==> src/rtl/decode_stage_pkg.sv <==
// Shared decode-stage definitions: opcodes, FSM state type and width defaults.
package decode_stage_pkg;

  localparam int unsigned IW_DEFAULT = 9;
  localparam int unsigned PW_DEFAULT = 8;

  localparam logic [3:0]  OP_BRZ    = 4'b1110;
  localparam logic [3:0]  OP_HALT   = 4'b1111;
  localparam logic [15:0] COUNT_MAX = 16'hFFFF;

  typedef enum logic [1:0] {
    START,
    RUN,
    FLUSH,
    HALTED
  } state_e;

endpackage

==> src/rtl/decode_stage_instr_field_decode.sv <==
// Combinational field split of an instruction word into opcode, branch offset
// and the two control-opcode flags; every other opcode passes through undecoded.
module instr_field_decode
  import decode_stage_pkg::*;
#(
  parameter int unsigned IW = IW_DEFAULT
) (
  input  logic [IW-1:0] instr_i,
  output logic [3:0]    opcode_o,
  output logic [4:0]    offset_o,
  output logic          is_brz_o,
  output logic          is_halt_o
);

  always_comb begin
    opcode_o  = instr_i[8:5];
    offset_o  = instr_i[4:0];
    is_brz_o  = (instr_i[8:5] == OP_BRZ);
    is_halt_o = (instr_i[8:5] == OP_HALT);
  end

endmodule

==> src/rtl/decode_stage.sv <==
// Decode stage: latches fetched instructions, resolves BRZ against the ALU zero
// flag, squashes the wrong-path slot after a taken branch and stops on HALT.
module decode_stage
  import decode_stage_pkg::*;
#(
  parameter int unsigned IW = IW_DEFAULT,
  parameter int unsigned PW = PW_DEFAULT
) (
  input  logic          CLK,
  input  logic          Init,
  input  logic [IW-1:0] Instr,
  input  logic [PW-1:0] PC,
  input  logic          Zero,
  input  logic          Stall,
  output logic [IW-1:0] InstrD,
  output logic [PW-1:0] PCD,
  output logic          ValidD,
  output logic          Branch,
  output logic [4:0]    Target,
  output logic          Halt,
  output logic [15:0]   InstrCount
);

  state_e        state_q, state_d;
  logic [IW-1:0] instr_q, instr_d;
  logic [PW-1:0] pc_q, pc_d;
  logic          valid_q, valid_d;
  logic          halt_q, halt_d;
  logic [15:0]   count_q, count_d;

  logic [3:0]    unused_opcode;
  logic [4:0]    offset;
  logic          is_brz;
  logic          is_halt;

  instr_field_decode #(.IW(IW)) u_fields (
    .instr_i   (instr_q),
    .opcode_o  (unused_opcode),
    .offset_o  (offset),
    .is_brz_o  (is_brz),
    .is_halt_o (is_halt)
  );

  always_comb begin
    Branch = valid_q & is_brz & Zero & ~Stall & (state_q == RUN);
    Target = Branch ? offset : '0;
  end

  always_comb begin
    state_d = state_q;
    instr_d = instr_q;
    pc_d    = pc_q;
    valid_d = valid_q;
    halt_d  = halt_q;
    count_d = count_q;
    if (!Stall) begin
      if (valid_q && (count_q != COUNT_MAX)) count_d = count_q + 16'd1;
      unique case (state_q)
        START, FLUSH: begin
          instr_d = Instr;
          pc_d    = PC;
          valid_d = 1'b1;
          state_d = RUN;
        end
        RUN: begin
          // Taken branch still latches the fall-through word, but marks it squashed.
          if (Branch) begin
            instr_d = Instr;
            pc_d    = PC;
            valid_d = 1'b0;
            state_d = FLUSH;
          end else if (valid_q && is_halt) begin
            valid_d = 1'b0;
            halt_d  = 1'b1;
            state_d = HALTED;
          end else begin
            instr_d = Instr;
            pc_d    = PC;
            valid_d = 1'b1;
          end
        end
        HALTED: ;
      endcase
    end
  end

  always_ff @(posedge CLK or posedge Init) begin
    if (Init) begin
      state_q <= START;
      instr_q <= '0;
      pc_q    <= '0;
      valid_q <= 1'b0;
      halt_q  <= 1'b0;
      count_q <= '0;
    end else begin
      state_q <= state_d;
      instr_q <= instr_d;
      pc_q    <= pc_d;
      valid_q <= valid_d;
      halt_q  <= halt_d;
      count_q <= count_d;
    end
  end

  always_comb begin
    InstrD     = instr_q;
    PCD        = pc_q;
    ValidD     = valid_q;
    Halt       = halt_q;
    InstrCount = count_q;
  end

endmodule
==> config.mk <==
export PLATFORM = ihp-sg13g2
export DESIGN_NAME = decode_stage
export DESIGN_NICKNAME = d
export VERILOG_FILES = /design/src/rtl/decode_stage_pkg.sv /design/src/rtl/decode_stage_instr_field_decode.sv /design/src/rtl/decode_stage.sv
export SDC_FILE = /design/constraint.sdc
export NUM_CORES = 1
export LEC_CHECK = 0
export BUFFER_PORTS_ARGS = -buffer_cell sg13g2_buf_2
export CAP_MARGIN = 30
export CORE_ASPECT_RATIO = 0.7
export CORE_MARGIN = 17
export CORE_UTILIZATION = 54
export DETAILED_ROUTE_END_ITERATION = 8
export PLACE_DENSITY = 0.94
export SETUP_SLACK_MARGIN = 0.1
export SLEW_MARGIN = 5
export SYNTH_ARGS = -nofsm -noshare
export SYNTH_HDL_FRONTEND = slang
export SYNTH_SLANG_ARGS = --single-unit
==> constraint.sdc <==
create_clock -name CLK -period 2.2 [get_ports CLK]
set_clock_uncertainty 0.1 [all_clocks]
set_input_delay 0.33 -clock CLK [delete_from_list [all_inputs] [get_ports CLK]]
set_output_delay 0.33 -clock CLK [all_outputs]
set_load 0.02 [all_outputs]
After elaboration in Yosys (flattened, before gate mapping)

Index checks and enable logic that the tools add are counted.

Register bits after elaboration: 37
Output and inout bits: 41

Add/subtract/negate cells: 1
Equal/unequal tests: 7
Mux-type cells: 13
Bitwise gates (word level): 6
Reduce and logical (&&, ||, !) cells: 10

Operators with widths:

| operator              | count |
|---|---|
| $mux 9                | 2 |
| $pmux 9 s2            | 1 |
| $add 16x1->16 const B | 1 |
| $mux 8                | 2 |
| $ne 16x16->1 const B  | 1 |
| $pmux 8 s2            | 1 |
| $eq 4x4->1 const B    | 2 |
| $reduce_and 3->1      | 2 |
| $mux 5                | 1 |
| $and 1x1->1           | 4 |
| $mux 2                | 2 |
| $pmux 2 s2            | 1 |
| $reduce_and 2->1      | 2 |
| $reduce_and 4->1      | 1 |
| $ne 3x2->1 const B    | 1 |
| $ne 3x3->1 const B    | 1 |
| $eq 2x1->1 const B    | 1 |
| $eq 2x2->1 const B    | 1 |
| $logic_and 1x1->1     | 2 |
| $logic_not 2->1       | 1 |
| $mux 1                | 2 |
| $not 1->1             | 2 |
| $pmux 1 s2            | 1 |
| $reduce_bool 2->1     | 1 |
| $reduce_or 2->1       | 1 |

Longest topological paths before layout

Gate-level depths: netlist (run 1).

Depth after elaboration: 7
Gate-level depth with buffers: 5
Gate-level depth less buffers: 4

Cells and area by module

From an unflattened synthesis (run 1), not the netlist that was laid out.

Cell total of the unflattened synthesis: 151
Area, all modules: 3,044.4 um2

Modules (own cells, without submodules):

| module             | times used | cells each | area an instance (um2) | sequential area each (um2) |
|---|---|---|---|---|
| decode_stage       | 1          | 138        | 2,950.1                | 1,812.6 |
| instr_field_decode | 1          | 13         | 94.3                   | 0.0 |

Least setup slack after synthesis (run 1)

No wires, ideal clock.

Kind: input-to-output
From: input port Stall
To: output port Target[0]
Arrival: 1,071 ps
Data required time: 1,770 ps
Setup slack: 699 ps
Cell stages on the path: 3
Buffers on the path: 0
Cells stage by stage: nand2b_1 -> nor4_2 -> and2_1

Cells in the longest elaborated chain, start to end: 4

RTL lines:

| item                       | line               | RTL |
|---|---|---|
| from (decl)                | decode_stage.sv:14 | `input logic Stall,` |
| $not 1->1 (no source line) | --                 |  |
| $and 1x1->1 (2 in series)  | decode_stage.sv:45 | `Branch = valid_q & is_brz & Zero & ~Stall & (state_q == RUN);` |
| net Branch                 | decode_stage.sv:18 | `output logic Branch,` |
| $mux 5                     | decode_stage.sv:46 | `Target = Branch ? offset : '0;` |
| to (decl)                  | decode_stage.sv:19 | `output logic [4:0] Target,` |

The timed path passes the listed nets, and every way through them passes these cells.

Worst setup path after layout (run 1)

From: register valid_q, in the netlist ValidD
To: output port Target[4]

Cells in the longest elaborated chain, start to end: 5

RTL lines:

| item                      | line               | RTL |
|---|---|---|
| from (decl)               | decode_stage.sv:27 | `logic valid_q, valid_d;` |
| from (signal assigned)    | decode_stage.sv:99 | `valid_q <= valid_d;` |
| $and 1x1->1 (4 in series) | decode_stage.sv:45 |  |
| $mux 5                    | decode_stage.sv:46 |  |

Every way passes these cells.

==> results of run 1 <==
[where the power goes]
group	total (uW)	switching (uW)	internal [uW]
sequential	1030	41.9	986
clock	296	142	154
combinational	180	101	79.2
total	1500	285	1220
[per-stage QoR]
| stage | hold slack [ps] | cells | total power (uW) | utilization |
|---|---|---|---|---|
| 2_1_floorplan | 185.9 | 141 | 1131 | - |
| 4_1_cts | 189.8 | 222 | 1514 | 0.6989 |
| 3_3_place_gp | 177.7 | 210 | 1214 | 0.6717 |
| 3_5_place_dp | 179.3 | 210 | 1220 | 0.6717 |
| 6_report | 185.3 | 222 | 1505 | 0.6989 |
| 5_1_grt | 182.8 | 222 | 1563 | 0.6989 |
[worst paths after layout]
check | endpoint | startpoint | cells after the start | slack, ps
max | Target[4] | ValidD | 5 | 540
min in group asynchronous | InstrCount[1] | Init | 2 | 310
max reg2reg | InstrCount[1] | InstrCount[9] | 5 | 790
max in group asynchronous | InstrD[7] | Init | 4 | 1200
min reg2reg | Halt | Halt | 1 | 190
min | Halt | Halt | 1 | 190
[Yosys cell counts]
library cell  instances  area (sq um)
nand3_1               6         54.43
xnor2_1               6         87.09
buf_2                 1         9.072
a21o_1                2         25.40
and3_1                2         25.40
a21oi_2               1         14.52
and4_1                1         14.52
buf_8                 1         23.59
nor2_1                6         43.55
a21oi_1               9         81.65
mux2_2                7         139.7
o21ai_1               6         54.43
and2_1               10         90.72
or3_1                 1         12.70
inv_1                 7         38.10
nand2_1               4         29.03
dfrbpq_1             37          1813
nand2b_1              3         27.22
mux2_1               14         254.0
a22oi_1               1         10.85
nand4_1               8         87.09
nand3b_1              1         12.70
nor3_2                1         16.33
nor2b_1               2         18.14
nor4_2                1         21.77
or2_1                 2         18.14
nor2_2                1         10.89
[sequential cells by signal, indices dropped and copies added (netlist names)]
signal	flops
Halt	1
InstrCount	16
ValidD	1
InstrD	9
state_q	2
PCD	8
[cell type report]
cell class                      count  area share
Timing Repair Buffer               71      0.1659
Clock buffer                        9     0.03462
Sequential cell                    37      0.4803
Inverter                            7     0.01010
Multi-Input combinational cell     95      0.3048
Clock inverter                      3    0.004327
[layer usage]
metal   share of wire  routed length [um]  vias to the layer above
Metal5              0                   0                        -
Metal4          0.012                  68                        0
Metal3           0.39                2247                       24
Metal2           0.59                3377                      587
Metal1              -                   -                      686
[kinds of logic after synthesis]
family,share of synthesized area
buffers and inverters,0.02333
multiplexers,0.1298
AO/OA/AOI/OAI,0.06159
flip-flops,0.5975
AND/OR/NAND/NOR,0.1591
XOR/XNOR,0.02871
[critical path, cell delays in order, from the launching register on]
cell      delay (ps)
dfrbpq_1         220
nand2b_1         170
nor4_2           240
buf_1            170
and2_1           110
buf_2            100
==> flow_summary.yaml, run 1 <==
grt:
  track_usage: 0.06840
  grt_pass1_wl_mm: 9.021
  metal4_usage: 0
  metal3_usage: 0.09753
  metal2_usage: 0.1901
  busiest_layer: "Metal2"
  overflow: 0
  grt_pass1_vias: 1321
  grt_start_max_net_pins: 9
  antenna_found_initial: 0
logic_synthesis:
  synth_warnings: 1
  syn_nets: 162
  avgSynthCellArea_sq_um: 21.52
  netlist_area_sq_um: 3034
  synthCells: 141
  ys_seq_area_frac: 0.5975
  yosysUniqueCellTypes: 27
  ys_ff_latch: 37
drt:
  drt_iter0_drc: 54
  wl_per_cell_um: 25.64
  drt-pass1-iter-count: 4
  route.vias.total: 1297
  drcViolationCount: 0
  wl_mm: 5.693
  ant_nets: 0
  vias_per_cell: 5.842
power:
  ir_worst_vdd_uv: 3264
  leakage_uw: 0.1242
  p_per_area_nw_per_um2: 398.7
die:
  dieArea_sq_um: 11950
  pin_count: 62
  num_rows: 16
  tapCellCount: 0
  core_sq_um: 5400
  die_w_um: 123.6
  die_h_um: 96.71
  initial_core_util: 0.5618
place:
  pre_cts_ws_ps: 560.6
  dpl.hpwl_mm: 4.726
  portBuffers: 61
  place.gp.congestion: 0.5470
  placed_area_sq_um: 3627
layout:
  design_area_sq_um: 3774
  final_cell_mix: "buf_2 (61), dfrbpq_1 (37), mux2_1 (14)"
  area_growth_pct: 24.40
  fillers: 257
  multi_input_area_sq_um: 1150
  ff_latch_area_sq_um: 1813
  fin_nets: 242
  final_layout_size_suffix_gt1_frac: 0.3649
  diodes: 0
  layout_commonest_cell: "buf_2"
cts:
  path_clk_slew_ps: 40
  cts_tree: "done"
  cts.htree.levels: 3
  cts-resized-gates: 0
  cts-hold-fix-buffers: 0
  cts_buffer_depth: 2
  cts_buffers: 9
  cts_setup_buffers: 0
  clk_latency_ps: 210
  cts_root_buffer: "buf_4"
  cts_sinks: 37
sta:
  slew_viol_final: 0
  fmax_ghz: 0.6039
  finalSetupTns_ps: 0
  rsz0062_at_grt: "false"
  min_period_over_period: 0.7527
  worst_pin_slew_ps: 272.8
  fin_ws_ps: 544.1
  drv_fanout: 0
  maxSlewHeadroom: 0.8912
  final_hold_viol_count: 0
  setup_viol: 0
  finalCriticalPeriod_ps: 1656
setup_path:
  cp-end-kind: "primary output"
  startpoint_type: "flop"
  cp.arrival_ps: 1230
  required_ps: 1770
  critical_path_class: "reg -> out"
  crit_fanout: 6
flow_run:
  cap_violations: 0
run_status:
  status: "finished, final reports clean"
hold_path:
  min_path_type: "reg -> reg"
(Power assumes the default switching activity.)
==> run 2, diff against run 1 <==
- CORE_UTILIZATION: 54 -> 50
- PLACE_DENSITY: 0.94 -> 0.88
- clock period: 2.2 -> 1.7 ns (I/O delays scaled with it)
==> run 2 against run 1 <==
  * Design area rose by 0.58%
  * Sequential share of layout area fell by 0.28 points
  * Critical path depth unchanged
  * First-iteration DRC count increased by 5.6%
  * Via count is 0.77% higher
  * Die area increased by 5.5%
  * Register-to-register slack worse by 470 ps
  * Critical path type unchanged
==> flow_summary.yaml, run 2 (synthesis results as in run 1) <==
setup_path:
  crit_fanout: 5
  cp.arrival_ps: 1130
  rrSetupSlack_ps: 320
  cp-end-kind: "primary output"
  r2r_start: "InstrCount[7]"
  required_ps: 1340
  critical_path_class: "reg -> out"
  r2r-end: "InstrCount[7]"
  reg2regPathDepth: 5
  startpoint_type: "flop"
drt:
  routed.top_layer: "Metal4"
  metal2Wirelength_mm: 3.372
  wl_per_cell_um: 26.49
  route.metal3.wl_mm: 2.469
  ant_nets: 0
  wl_mm: 5.933
  drt_iter0_drc: 57
  drcViolationCount: 0
  drt-pass1-iter-count: 4
  route.vias.total: 1307
  metal4WireLength_um: 90
  vias_per_cell: 5.835
die:
  initial_core_util: 0.5415
  num_rows: 16
  dieArea_sq_um: 12600
  core_sq_um: 5603
  die_h_um: 99.17
  die_w_um: 127.1
  pin_count: 62
  tapCellCount: 0
cts:
  clk_latency_ps: 230
  path_clk_slew_ps: 40
  cts_buffer_depth: 2
  cts_sinks: 37
  cts-hold-fix-buffers: 0
  cts_buffers: 9
  cts_root_buffer: "buf_4"
  cts.htree.levels: 3
  cts_tree: "done"
place:
  placed_area_sq_um: 3631
  place.gp.congestion: 0.5487
  portBuffers: 61
  dpl.hpwl_mm: 4.758
grt:
  antenna_found_initial: 0
  grt_pass1_wl_mm: 9.208
  overflow: 0
  track_usage: 0.06893
  grt_pass1_vias: 1377
  grt_start_max_net_pins: 9
layout:
  diodes: 0
  final_layout_size_suffix_gt1_frac: 0.3795
  largest_reg_flops: 16
  final_cell_mix: "buf_2 (65), dfrbpq_1 (37), mux2_1 (14)"
  fin_nets: 244
  fillers: 279
  area_growth_pct: 25.12
  layout_commonest_cell: "buf_2"
  design_area_sq_um: 3796
hold_path:
  min_path_cells: 2
  hp-start: "Instr[7]"
  min_path_type: "in -> reg"
  hold_end: "InstrD[7]"
run_status:
  status: "finished, final reports clean"
sta:
  worst_pin_slew_ps: 340.1
  fmax_ghz: 0.6728
  finalSetupTns_ps: 0
  slew_viol_final: 0
  rsz0062_at_grt: "false"
  hold_ws_ps: 119.5
  final_hold_viol_count: 0
  drv_fanout: 0
  finalCriticalPeriod_ps: 1486
  maxSlewHeadroom: 0.8644
  min_period_over_period: 0.8743
  setup_viol: 0
power:
  p_per_area_nw_per_um2: 517.1
  fin_total_pwr_uw: 1963
  leakage_uw: 0.1339
  ir_worst_vdd_uv: 3881
flow_run:
  cap_violations: 0
## run 2: how the worst max path moves through the flow
| stage | slack [ps] | cells past startpoint | to | from |
|---|---|---|---|---|
| global placement | 270 | 5 | Target[0] | Stall |
| floorplan | 340 | 3 | Target[0] | ValidD |
| global route | 120 | 5 | Target[4] | InstrD[8] |
| CTS | 110 | 4 | Target[4] | InstrD[8] |
| finish | 210 | 5 | Target[4] | InstrD[8] |
| detailed placement | 190 | 5 | Target[4] | Stall |
## run 2: layer usage
layer	vias to the layer above	track usage
Metal1	691	-
Metal2	595	0.1839
Metal3	21	0.1028
Metal4	0	0
Metal5	-	0
## run 2: per-stage QoR
step           utilization  cells  setup slack (ps)
2_1_floorplan            -    141             341.6
3_3_place_gp        0.6480    210             274.8
3_5_place_dp        0.6480    210             191.6
4_1_cts             0.6742    222             107.1
5_1_grt             0.6775    224             118.0
6_report            0.6775    224             213.7
## run 2: layout make-up
class / count / area (sq um) / area share
inverter: 7 / 38.10 / 0.01004
sequential: 37 / 1813 / 0.4775
timing repair buffer: 73 / 647.7 / 0.1707
clock buffer: 9 / 130.6 / 0.03442
multi-input combinational: 95 / 1150 / 0.3031
clock inverter: 3 / 16.33 / 0.004302
## run 2: repair_timing
action                     4_1_cts  5_1_grt
setup endpoints to repair        5        6
pin swaps                        1        1
gates resized for setup          0        0
setup buffers                    0        2
## run 2: worst max-delay path: stages, from the launching register on
cell and delay, ps:
dfrbpq_1 210, nand3_1 170, nor4_2 200, buf_2 140, and2_1 100, buf_2 100
## run 2: where the power goes
part	switching, uW	internal (uW)
clock	199	199
combinational	131	103
sequential	55.0	1280
total	385	1580
==> run 3, diff against run 2 <==
- ABC_AREA: not set -> 1
- CORE_MARGIN: 17 -> 18
- CORE_UTILIZATION: 50 -> 51
- PLACE_DENSITY: 0.88 -> 0.89
==> run 3 against run 2 <==
  * Die area up 3.3%
  * Design area rose by 9.3%
  * Total power up 52%
  * Sequential power up 26%
  * Synthesized area grew 1.6%
  * Non-clock buffer count rose by 26
  * Hold slack got worse by 22 ps
  * Clock-buffer cell count is 4 higher
  * Utilization grew 6.3 points
  * Via count rose by 13%
  * Sequential cell count stayed put
  * Critical path type is now reg -> reg
  * Highest routed layer unchanged
==> flow_summary.yaml, run 3 <==
setup_path:
  critPathTopFamily: "simple AND/OR/NAND/NOR gates"
  worst-path-buf-inv: 5
  cp.arrival_ps: 1660
  required_ps: 1700
  path_common_cell: "buf_1"
  cp-end-kind: "flop"
  crit_path_max_incr_delay_ps: 200
  critical_path_class: "reg -> reg"
  crit_chain: "nand2_2 > nor3_2 > nand4_1 > nor3_2 > nand3_1 > buf_1 > buf_1 > buf_1 > buf_1 > buf_2 > xnor2_1 > o21ai_1"
  startpoint_type: "flop"
  crit_fanout: 4
  cpMaxStageDelayCell: "dfrbpq_2"
logic_synthesis:
  netlist_area_sq_um: 3081
  syn_nets: 188
  ys_ff_latch: 37
  synth_top_area_cell: "dfrbpq_1"
  ys_seq_area_frac: 0.5883
  ys_top_cells_by_area: "dfrbpq_1 (59%), mux2_1 (7.7%), o21ai_1 (5.0%)"
  synth_flop_cell: "dfrbpq_1"
  synth_common_cells: "dfrbpq_1 (37), inv_1 (21), nand2_1 (21)"
  synth_warnings: 1
  yosysUniqueCellTypes: 21
  avgSynthCellArea_sq_um: 18.45
  synthCells: 167
  synth_top_area_frac: 0.5883
  yosysMostFrequentCell: "dfrbpq_1"
power:
  ir_worst_vdd_uv: 3754
  leakage_uw: 0.1265
  pwr-share-seq: 0.564
  clockPowerShare: 0.143
  switching_share: 0.2664
  p_per_area_nw_per_um2: 718.2
  p_sw_uw: 793.5
  pwr-share-comb: 0.293
  p_int_uw: 2185
drt:
  metal4WireLength_um: 86
  wl_mm: 6.339
  drcViolationCount: 0
  ant_nets: 0
  wl_per_cell_um: 22.80
  vias_per_cell: 5.313
  route.metal3.wl_mm: 2.400
  metal2Wirelength_mm: 3.852
  route.vias.total: 1477
  drt-pass1-iter-count: 4
  drt_iter0_drc: 40
cts:
  cts_buffer_depth: 2
  cts.htree.levels: 3
  path_clk_slew_ps: 40
  cts-hold-fix-buffers: 0
  clk_latency_ps: 220
  cts_buffers: 9
  cts_sinks: 37
  cts_tree: "done"
  cts_root_buffer: "buf_4"
layout:
  final_layout_size_suffix_gt1_frac: 0.3633
  largest_reg_flops: 16
  layout_commonest_cell: "buf_2"
  fin_nets: 294
  diodes: 0
  area_growth_pct: 34.63
  final_cell_mix: "buf_2 (64), buf_1 (35), dfrbpq_1 (33)"
  fillers: 217
  ff_latch_area_sq_um: 1820
  multi_input_area_sq_um: 1138
sta:
  finalSetupTns_ps: 0
  rsz0062_at_grt: "true"
  fmax_ghz: 0.6009
  slew_viol_final: 0
  min_period_over_period: 0.9789
  maxSlewHeadroom: 0.9106
  hold_ws_ps: 96.99
  setup_viol: 0
  worst_pin_slew_ps: 224.1
  final_hold_viol_count: 0
  finalCriticalPeriod_ps: 1664
  drv_fanout: 0
die:
  pin_count: 62
  die_w_um: 128.9
  core_sq_um: 5603
  num_rows: 16
  tapCellCount: 0
  initial_core_util: 0.5499
  dieArea_sq_um: 13020
  die_h_um: 101.0
hold_path:
  min_path_type: "in -> reg"
run_status:
  status: "finished, final reports clean"
grt:
  track_usage: 0.06200
  antenna_found_initial: 0
  grt_start_max_net_pins: 9
  grt_pass1_wl_mm: 8.928
  grt_pass1_vias: 1370
  overflow: 0
place:
  dpl.hpwl_mm: 4.646
  place.gp.congestion: 0.4624
  portBuffers: 61
flow_run:
  cap_violations: 0
==> run 3: cells by family after synthesis <==
group | after synthesis | synth area share
AO/OA/AOI/OAI | 26 | 0.07714
XOR/XNOR | 9 | 0.04240
buffers and inverters | 26 | 0.05948
flip-flops | 37 | 0.5883
multiplexers | 13 | 0.07656
AND/OR/NAND/NOR | 56 | 0.1561
==> run 3: worst paths after layout <==
path | endpoint | slack, ps | from | cells after the start
worst max-delay path | InstrCount[11] | 40 | InstrCount[1] | 12
worst min-delay path | Halt | 100 | Stall | 2
worst max register to register | InstrCount[11] | 40 | InstrCount[1] | 12
worst min register to register | Halt | 180 | Halt | 2
max in group asynchronous | PCD[6] | 830 | Init | 4
min in group asynchronous | InstrCount[12] | 200 | Init | 2
==> run 3: area by class of cell <==
class,count,share of cell area
flip-flops and latches,37,0.4388
clock buffers,13,0.03850
repair buffers,99,0.2148
clock inverters,3,0.003937
multi-input cells,104,0.2743
inverters,22,0.02975
==> run 3: timing repair <==
action,CTS,global route
setup buffers,2,20
setup endpoints to repair,11,21
pin swaps,1,6
hold endpoints to repair,0,0
resized for setup,0,21
==> run 3: worst reg2reg max path, stage delays in order, from the launching register on <==
cell	delay [ps]
dfrbpq_2	200
nand2_2	80
nor3_2	120
nand4_1	170
nor3_2	130
nand3_1	160
buf_1	110
buf_1	70
buf_1	70
buf_1	60
buf_2	80
xnor2_1	110
o21ai_1	90
==> run 3: power by group through the flow <==
stage                     sequential [uW]  combinational (uW)  clock, uW
final                                1680                 872        427
after global routing                 1700                 950        466
after CTS                            1680                 809        437
after detailed placement             1700                 803          0
after global placement               1690                 788          0
after floorplan                      1820                 368          0
==> run 3: stage by stage <==
step	power [uW]	setup WS (ps)	instances	utilization	cell area, sq um
after detailed placement	2499	27.97	240	0.6613	3705
after floorplan	2190	22.69	167	-	3095
after global placement	2474	108.4	240	0.6613	3705
final	2979	35.82	278	0.7403	4148
after global routing	3119	-97.45	278	0.7403	4148
after CTS	2932	107.5	258	0.6953	3896
==> run 3: metal layers <==
| metal | global-route usage | up-vias | share of wire |
|---|---|---|---|
| Metal3 | 0.08732 | 21 | 0.38 |
| Metal4 | 0 | 0 | 0.014 |
| Metal5 | 0 | - | 0 |
| Metal2 | 0.1684 | 668 | 0.61 |
| Metal1 | - | 788 | - |
